### src/rtl/rca_seq_ctrl.sv
// rca_seq_ctrl: word-serial W*N-bit adder that drives one external W-bit ripple-carry slice.
// Define RCA_SEQ_SUB_EN to add the sub input (A - B) and the signed-overflow output ovf.
module rca_seq_ctrl #(
  parameter int W = 2,
  parameter int N = 4,
  parameter int CNT_W = 2
) (
  input  logic           clk,
  input  logic           rst_n,
  input  logic           start,
  input  logic [W*N-1:0] op_a,
  input  logic [W*N-1:0] op_b,
  input  logic           cin,
`ifdef RCA_SEQ_SUB_EN
  input  logic           sub,
  output logic           ovf,
`endif
  output logic           busy,
  output logic           done,
  input  logic           ack,
  output logic [W*N-1:0] sum,
  output logic           cout,
  output logic [W-1:0]   add_a,
  output logic [W-1:0]   add_b,
  output logic           add_ci,
  input  logic [W-1:0]   add_s,
  input  logic           add_co
);
  typedef enum logic [1:0] {IDLE, RUN, DONE} state_t;
  state_t state, state_nxt;
  logic [W*N-1:0] a_reg, b_reg;
  logic carry;
  logic [CNT_W-1:0] idx;
  logic last;
  assign last = idx == CNT_W'(N - 1);
  always_ff @(posedge clk) begin
    if (!rst_n) state <= IDLE;
    else state <= state_nxt;
  end
  always_comb begin
    state_nxt = state;
    busy = 1'b0;
    done = 1'b0;
    add_a = '0;
    add_b = '0;
    add_ci = 1'b0;
    case (state)
      IDLE: state_nxt = start ? RUN : IDLE;
      RUN: begin
        busy = 1'b1;
        add_a = a_reg[idx*W +: W];
        add_b = b_reg[idx*W +: W];
        add_ci = carry;
        state_nxt = last ? DONE : RUN;
      end
      DONE: begin
        done = 1'b1;
        state_nxt = ack ? IDLE : DONE;
      end
      default: state_nxt = IDLE;
    endcase
  end
  always_ff @(posedge clk) begin
    if (!rst_n) begin
      a_reg <= '0;
      b_reg <= '0;
      carry <= 1'b0;
      idx <= '0;
      sum <= '0;
      cout <= 1'b0;
`ifdef RCA_SEQ_SUB_EN
      ovf <= 1'b0;
`endif
    end else if (state == IDLE && start) begin
      a_reg <= op_a;
`ifdef RCA_SEQ_SUB_EN
      b_reg <= sub ? ~op_b : op_b;
      carry <= sub | cin;
`else
      b_reg <= op_b;
      carry <= cin;
`endif
      idx <= '0;
    end else if (state == RUN) begin
      sum[idx*W +: W] <= add_s;
      carry <= add_co;
      idx <= last ? idx : idx + 1'b1;
      if (last) cout <= add_co;
`ifdef RCA_SEQ_SUB_EN
      // carry into the MSB is recovered from the top slice's sum bit
      if (last) ovf <= add_a[W-1] ^ add_b[W-1] ^ add_s[W-1] ^ add_co;
`endif
    end
  end
endmodule
### config.mk
export PLATFORM = ihp-sg13g2
export DESIGN_NAME = rca_seq_ctrl
export DESIGN_NICKNAME = d
export VERILOG_FILES = /design/src/rtl/rca_seq_ctrl.sv
export SDC_FILE = /design/constraint.sdc
export NUM_CORES = 1
export LEC_CHECK = 0
export BUFFER_PORTS_ARGS = -buffer_cell sg13g2_buf_2
export CAP_MARGIN = 20
export CORE_UTILIZATION = 53
export DETAILED_ROUTE_END_ITERATION = 16
export GPL_ROUTABILITY_DRIVEN = 0
export PLACE_DENSITY = 0.85
export SLEW_MARGIN = 0
export SYNTH_ARGS = -nofsm -noshare
export SYNTH_HDL_FRONTEND = slang
export SYNTH_SLANG_ARGS = --single-unit
### constraint.sdc
create_clock -name clk -period 1.2 [get_ports clk]
set_clock_uncertainty 0.05 [all_clocks]
set_input_delay 0.24 -clock clk [delete_from_list [all_inputs] [get_ports clk]]
set_output_delay 0.24 -clock clk [all_outputs]
set_load 0.01 [all_outputs]
### Word-level counts from Yosys, hierarchy flattened

Index checks and enable logic that the tools add are counted.

| word-level totals | value |
|---|---|
| flip-flop bits (word level) | 30 |
| word-level logic and storage cells | 38 |

| cells by class | value |
|---|---|
| $add $sub $neg | 2 |
| eq/ne operators | 3 |
| shifts and indexed selects | 4 |
| mux-type cells | 12 |
| bitwise logic cells | 3 |
| reductions and logical operators | 7 |

Operators by type and width:

| operator | count |
|---|---|
| $neg A3 Y34 | 1 |
| $shift A2 B34 Y8 const A | 1 |
| $shiftx A2 B34 Y8 | 1 |
| $shiftx A8 B4 Y2 | 2 |
| $bwmux W8 | 1 |
| $mux W2 | 4 |
| $mux W1 | 6 |
| $pmux W2 S3 | 1 |
| $eq A2 B2 Y1 const B | 2 |
| $reduce_and A2 Y1 | 2 |
| $not A1 Y1 | 3 |
| $reduce_and A3 Y1 | 1 |
| $add A2 B1 Y2 const B | 1 |
| $eq A2 B1 Y1 const B | 1 |
| $logic_not A2 Y1 | 1 |
| $reduce_bool A2 Y1 | 1 |
| $reduce_or A2 Y1 | 1 |
| $logic_and A1 B1 Y1 | 1 |

### Logic depth before layout (Yosys ltp)

Gate-level depths: netlist of run 1.

| logic depth | value |
|---|---|
| word-level depth | 4 |
| gate-level depth with buffers | 5 |
| gate-level depth less buffers | 4 |

### Worst setup path before layout of run 1

OpenSTA, ideal clock, no wires.

| timing path | value |
|---|---|
| path type | in2reg |
| from | input port start |
| to | register b_reg[6] |
| library setup time | 0.126 ns |
| data arrival time | 0.733 ns |
| setup slack | 0.291 ns |
| stages on the path | 5 |
| path buffers | 2 |
| cells stage by stage | buf_2 -> inv_1 -> buf_2 -> o21ai_1 -> a21oi_1 |

| on the way | value |
|---|---|
| word-level cells in the longest chain between the ends | 1 |

RTL lines:

| what | RTL line | text |
|---|---|---|
| from (decl) | 10 | `input logic start,` |
| $logic_and A1 B1 Y1 | 74 | `end else if (state == IDLE && start) begin` |
| to (signal assigned) | 80 | `b_reg <= op_b;` |
| to (decl) | 31 | `logic [W*N-1:0] a_reg, b_reg;` |

No other way between the ends.
A chain may end at the register's enable or synchronous reset.

### Worst setup path after layout of run 1

| timing path | value |
|---|---|
| from | register idx[0] |
| to | output port add_b[0] |

| on the way | value |
|---|---|
| word-level cells in the longest chain between the ends | 2 |

RTL lines:

| what | RTL line | text |
|---|---|---|
| from (decl) | 33 | `logic [CNT_W-1:0] idx;` |
| from (signal assigned) | 87 | `idx <= last ? idx : idx + 1'b1;` |
| $shiftx A8 B4 Y2 | 52 | `add_b = b_reg[idx*W +: W];` |
| $mux W2 | 47 | `case (state)` |
| to (decl) | 24 | `output logic [W-1:0] add_b,` |

No other way between the ends.

==> metrics.txt, run 1 <==
outcome=complete, no violations; most common cell after layout, fill and taps aside=buf_2; crit path DAT=0.89 ns; R2R Path End=sum[7]$_SDFFE_PN0P_; # rows=18; crit path max fanout=5; Critical Path RT=0.91 ns; CTS tree=done; number of I/O pins=40; PortBufs=39; Wirelength per Cell=22.0 µm; Avg Cell Area, Syn=18.5 µm²; fmax=848 MHz; initial drt markers=106; Final period util=98.2%; Die ar.=0.0114 mm²; final setup fails=0; crit-path cells=mux4_1, and2_1, buf_2; peak supply drop=4420 µV; Reg2Reg Setup Slack=0.15 ns; CP Class=reg -> out; largest net degree at the start of global routing=9; Setup crit end=add_b[0]; Worst R2R Path Depth=4; reg2reg start=idx[0]$_SDFFE_PP0P_; TritonCTS Sinks=30; post-synth top area share=53.5%; Final ANT Viol Nets=0; sequential cell area fraction in the yosys report=53.5%; Synth Warn #=1; Clk Latency, worst-skew pair=0.22 ns; RSZ-0062 raised after global routing=true; library cells used by synthesis=23; Post-Syn Area=0.00275 mm²; #FFs+latches synth=30; first-pass GRT wire length=8.25 mm; critical path endpoint category=primary output; grt ovf=0; Place WS=0.133 ns; Max-Cap Viols=0; Slew Viols, Final=0; WP buf/inv=1; Top delay family on crit path=flip-flops; die width=107 µm; worst-margin pin slew=0.239 ns; cell area after placement=0.00333 mm²; Global Route Usage Sum=6.71%; DR vias=1282; Syn Inst Count=148; Max-Slew Margin vs Limit=90.4%; area grow syn2layout=27.3%; layout cell share with drive strength beyond 1=23.1%; Final Hold Vio Count=0; total power=2.11 mW; Leak Pwr=102 nW; Num CTS Buffers=9; setup TNS=0 ns; Worst Setup SP=idx[0]$_SDFFE_PP0P_; Detailed Place HPWL=4.09 mm; hold crit path type=in -> reg; drt total wl=5.15 mm; vias in the first global route=1356; Final #Nets=258; Worst path depth=3; Yosys top cell by area=dfrbpq_1; design area=0.00349 mm²; max-fanout violation count=0; fill count=232; Placed Cells=221; DRT Pass-1 Iters=4; initial antenna violation count=0; final hold slack=0.152 ns; post-route insts no fill=234; Critical Path Source Type=register; Util after Layout=71.8%; Worst path slowest cell=dfrbpq_2; die boundary height=107 µm; minimum clock period=1.18 ns; initial core utilization=56.4%; most frequent cells in the layout=buf_2, tiehi, dfrbpq_1; top cells by area, synth=dfrbpq_1, nand4_1, a21oi_1; PwrDens=605 mW/mm²; H-tree depth=3; largest buffer count on any clock path=2; final setup margin=0.0213 ns; Clk pin slew, worst setup/hold paths=0.04 ns; DRC Markers=0; Clock Tree Root=buf_4; Core Area=0.00487 mm²; Via density=5.48; # Taps=0; slowest stage delay, CP=0.26 ns; Antenna Cells=0
-- cell families (layout without fill, tap and decap cells) --
group                  after synthesis  count (layout)  synth area share [%]
other                                1              30                 0.264
buffers and inverters               20              77                  5.49
AOI/OAI and AO/OA                   37              37                  12.4
muxes                               13              13                  11.5
DFF                                 30              30                  53.5
and+or+nand+nor                     47              47                  16.8
-- worst min path at each step --
stage                                startpoint               endpoint  slack, ns  depth (start not counted)
after floorplan              carry$_SDFFE_PN0P_     carry$_SDFFE_PN0P_       0.23                          2
after global placement       carry$_SDFFE_PN0P_     carry$_SDFFE_PN0P_       0.25                          2
after detailed placement  b_reg[0]$_SDFFE_PN0P_  b_reg[0]$_SDFFE_PN0P_       0.25                          2
after CTS                               op_b[0]  b_reg[0]$_SDFFE_PN0P_       0.14                          3
after global routing                    op_a[2]  a_reg[2]$_SDFFE_PN0P_       0.14                          3
final                                   op_b[0]  b_reg[0]$_SDFFE_PN0P_       0.15                          3
-- worst reg2reg max path, delay by kind of cell, from the launching register on --
family,cells,stage delay (ns)
buf+inv,2,0.23
flops,1,0.26
mux,1,0.19
simple gates,1,0.20
-- final cells by class --
type / count / area [µm²] / share of cell area [%]
Clock inverter: 2 / 10.9 / 0.312
Clock buffer: 9 / 131 / 3.74
Timing Repair Buffer: 58 / 494 / 14.1
Sequential cell: 30 / 1480 / 42.2
Tie cell: 30 / 218 / 6.23
Inverter: 8 / 49.0 / 1.40
Multi-Input combinational cell: 97 / 1120 / 32.0
-- cell usage after synthesis --
library cell and n:
dfrbpq_1 30, a21oi_1 18, o21ai_1 18, and2_1 16, nand4_1 16, mux2_1 9
buf_1 7, inv_1 7, buf_2 4, mux4_1 4, nor3_1 4, nor2_1 3
nand3_1 2, a221oi_1 1, and3_1 1, buf_4 1, inv_4 1, nand2b_1 1
nand2b_2 1, nor2b_1 1, nor4_1 1, or2_1 1, tiehi 1
-- where the power goes --
| group | internal [mW] | switching [mW] |
|---|---|---|
| clock | 0.278 | 0.236 |
| sequential | 1.41 | 0.0191 |
| combinational | 0.0834 | 0.0918 |
| total | 1.77 | 0.347 |
-- layer usage --
metal / track usage, % / vias up / wire (µm)
Metal5: 0 / - / 0
Metal4: 0 / 0 / 79
Metal3: 9.97 / 24 / 2200
Metal2: 17.9 / 556 / 2870
Metal1: - / 702 / -
-- repair_timing --
action | 4_1_cts | 5_1_grt
hold buffers | 0 | 0
pin swaps | 0 | 2
endpoints found under the setup margin | 4 | 5
gates resized for setup | 2 | 2
setup buffers | 2 | 0
(Power assumes the default switching activity.)
==> run 2: changes to the inputs <==
- BUFFER_PORTS_ARGS: -buffer_cell sg13g2_buf_2 -> default
- CORE_UTILIZATION: 53 -> 55
- DONT_BUFFER_PORTS: default -> 1
- PLACE_DENSITY: 0.85 -> 0.79
==> metrics.txt, run 2 (synthesis gave the netlist of run 1 again) <==
outcome=complete, no violations; PwrDens=662 mW/mm²; max-fanout violation count=0; cell area after placement=0.00295 mm²; number of I/O pins=40; Via density=6.15; Final #Nets=214; DR vias=1169; slowest stage delay, CP=0.22 ns; Detailed Place HPWL=3.84 mm; fmax=886 MHz; Final ANT Viol Nets=0; Core Area=0.00477 mm²; Clk Latency, worst-skew pair=0.22 ns; Worst path slowest cell=mux4_1; Antenna Cells=0; TritonCTS Sinks=30; initial drt markers=201; Multi-input gate area=0.00112 mm²; CTS tree=done; Leak Pwr=119 nW; # rows=18; H-tree depth=3; post-route insts no fill=190; PortBufs=0; # Taps=0; peak supply drop=5140 µV; setup TNS=0 ns; Clock Tree Root=buf_4; initial core utilization=57.6%; WP buf/inv=1; vias in the first global route=1255; largest buffer count on any clock path=2; crit-path cells=buf_8, mux4_1, and2_2; DRC Markers=0; design area=0.00313 mm²; first-pass GRT wire length=7.96 mm; final setup fails=0; Critical Path Source Type=register; fill count=217; Placed Cells=178; Clk pin slew, worst setup/hold paths=0.04 ns; largest net degree at the start of global routing=19; minimum clock period=1.13 ns; crit path max fanout=8; Num CTS Buffers=9; Die ar.=0.0112 mm²; most frequent cells in the layout=tiehi, dfrbpq_1, a21oi_1, o21ai_1, nand4_1; critical path endpoint category=primary output; hold crit path type=in -> reg; crit path DAT=0.84 ns; Final period util=94.0%; die boundary height=106 µm; initial antenna violation count=0; Critical Path RT=0.91 ns; RSZ-0062 raised after global routing=false; FF/Latch Area=0.00148 mm²; Wirelength per Cell=26.2 µm; total power=2.07 mW; grt ovf=0; CP Class=reg -> out; Final Hold Vio Count=0; area grow syn2layout=14.0%; Global Route Usage Sum=6.81%; worst-margin pin slew=0.260 ns; die width=106 µm; DRT Pass-1 Iters=5; Slew Viols, Final=0; most common cell after layout, fill and taps aside=tiehi; Max-Slew Margin vs Limit=89.6%; Max-Cap Viols=0; layout cell share with drive strength beyond 1=9.47%; Top delay family on crit path=multiplexers; final hold slack=0.0780 ns; drt total wl=4.98 mm
[run 2: cell count changes in the layout (fill, tap and decap cells not counted), sizes merged]
cell,delta
buf,-44
[run 2: routing by layer]
metal   share of wire [%]  vias up  global-route usage, %  routed length [µm]
Metal5               0.24        -                      0                  12
Metal4                4.3        2                  0.443                 215
Metal3                 41       36                   9.30                2040
Metal2                 55      516                   18.8                2720
Metal1                  -      615                      -                   -
[run 2: per-stage QoR]
step                setup slack, ns  util, %
floorplan                     0.291        -
global placement              0.207     61.9
detailed placement            0.166     61.9
CTS                          0.0258     65.4
global route                 0.0136     65.6
finish                       0.0716     65.6
[run 2: layout make-up]
| cell class | count | area share (%) |
|---|---|---|
| multi-input combinational | 97 | 35.8 |
| inverter | 8 | 1.57 |
| sequential | 30 | 47.1 |
| clock buffer | 9 | 4.17 |
| clock inverter | 2 | 0.348 |
| tie | 30 | 6.96 |
| timing repair buffer | 14 | 4.06 |
[run 2: where the power goes]
group          total (mW)  internal, mW  switching [mW]
Clock               0.511         0.278           0.232
Combinational       0.136        0.0596          0.0761
Sequential           1.43          1.41          0.0192
Total                2.07          1.74           0.327
[run 2: path summary, 6_finish.rpt]
path / slack, ns / from / end / cells after the start
max: 0.07 / idx[0]$_SDFFE_PP0P_ / add_b[1] / 3
min reg2reg: 0.26 / carry$_SDFFE_PN0P_ / carry$_SDFFE_PN0P_ / 2
min: 0.08 / rst_n / carry$_SDFFE_PN0P_ / 2
max reg2reg: 0.14 / state[1]$_SDFF_PN0_ / sum[2]$_SDFFE_PN0P_ / 4
[run 2: timing repair]
item / CTS / global route
hold endpoints to repair: 0 / 0
gates cloned: 0 / 0
setup buffers: 1 / 0
gates resized for setup: 4 / 5
hold buffers: 0 / 0
setup endpoints to repair: 4 / 4
[run 2: worst register-to-register path: stages, from the launching register on]
cell and delay [ns]:
dfrbpq_1 0.20, nand2b_2 0.14, buf_1 0.12, nor3_1 0.23, mux2_1 0.22
==> run 3: changes to the inputs <==
- CAP_MARGIN: 20 -> default
- MAX_ROUTING_LAYER: default -> Metal4
==> metrics.txt, run 3 (synthesis gave the netlist of run 1 again) <==
cell area after placement=0.00295 mm²; DRC Markers=0; largest net degree at the start of global routing=19; Critical Path Source Type=register; Slew Viols, Final=0; TritonCTS Sinks=30; # Taps=0; CTS tree=done; largest buffer count on any clock path=2; design area=0.00313 mm²; vias in the first global route=1265; Clk Latency, worst-skew pair=0.21 ns; Via density=6.24; peak supply drop=5140 µV; Highest Signal Layer=Metal4; Routed Metal2 length=2.59 mm; first-pass GRT wire length=7.98 mm; Reg2Reg Setup Slack=0.14 ns; DR vias=1186; fmax=888 MHz; Critical Path RT=0.91 ns; crit path DAT=0.84 ns; most common cell after layout, fill and taps aside=tiehi; minimum clock period=1.13 ns; DRT Pass-1 Iters=4; Metal3 WL=2.05 mm; initial core utilization=57.6%; Clock Tree Root=buf_4; Core Area=0.00477 mm²; H-tree depth=3; max-fanout violation count=0; final setup fails=0; critical path endpoint category=primary output; layout cell share with drive strength beyond 1=9.47%; PwrDens=660 mW/mm²; Max-Slew Margin vs Limit=89.5%; setup TNS=0 ns; outcome=complete, no violations; area grow syn2layout=14.0%; Leak Pwr=119 nW; Num CTS Buffers=9; Die ar.=0.0112 mm²; die boundary height=106 µm; Wirelength per Cell=26.0 µm; drt total wl=4.95 mm; RSZ-0062 raised after global routing=false; Max-Cap Viols=0; Place WS=0.166 ns; final setup margin=0.0741 ns; most frequent cells in the layout=tiehi, dfrbpq_1, a21oi_1, o21ai_1, nand4_1; total power=2.07 mW; worst-margin pin slew=0.263 ns; die width=106 µm; grt ovf=0; routed wl Metal4=305 µm; initial drt markers=161; crit path max fanout=8; number of I/O pins=40; Antenna Cells=0; Final Hold Vio Count=0; initial antenna violation count=0; Final period util=93.8%; Global Route Usage Sum=9.51%; Final ANT Viol Nets=0; PortBufs=0; CP Class=reg -> out; Clk pin slew, worst setup/hold paths=0.04 ns; Final #Nets=214; hold crit path type=in -> reg; Detailed Place HPWL=3.84 mm; hold_buf cts=0; # rows=18
[run 3: cell counts in the layout (fill, tap and decap cells not counted)]
No cell type changed its count.
[run 3: layer usage]
metal,vias to the layer above,GRT usage (%)
Metal4,0,0.443
Metal2,530,18.9
Metal3,42,9.27
Metal5,-,-
Metal1,614,-
[run 3: worst max-delay path, stage by stage, from the launching register on]
cell and delay (ns):
dfrbpq_2 0.20, buf_8 0.10, mux4_1 0.22, and2_1 0.10
[run 3: repair_timing]
| action | in CTS | in global routing |
|---|---|---|
| setup buffers | 1 | 0 |
| resized for setup | 4 | 5 |
| endpoints found under the setup margin | 4 | 4 |
[run 3: path summary, 6_finish.rpt]
kind                                             to  cells after the start           startpoint
worst max-delay path                       add_a[1]                      3  idx[0]$_SDFFE_PP0P_
worst min-delay path             carry$_SDFFE_PN0P_                      2                rst_n
worst max register to register  sum[2]$_SDFFE_PN0P_                      4  state[1]$_SDFF_PN0_
worst min register to register   carry$_SDFFE_PN0P_                      2   carry$_SDFFE_PN0P_
[run 3: layout make-up]
class,instances,area (µm²)
sequential,30,1480
fill,217,1640
clock buffer,9,131
multi-input combinational,97,1120
inverter,8,49.0
timing repair buffer,14,127
tie,30,218
clock inverter,2,10.9
[run 3: report_power, final]
part           switching, mW  internal (mW)
logic                 0.0756         0.0596
clock network          0.227          0.278
registers             0.0191           1.41
[run 3: per-stage QoR]
step / std cells / utilization [%] / hold slack [ns]
after detailed placement: 178 / 61.9 / 0.244
after floorplan: 177 / - / 0.230
after global placement: 178 / 61.9 / 0.248
after global routing: 190 / 65.6 / 0.0705
final: 190 / 65.6 / 0.0787
after CTS: 190 / 65.4 / 0.0719
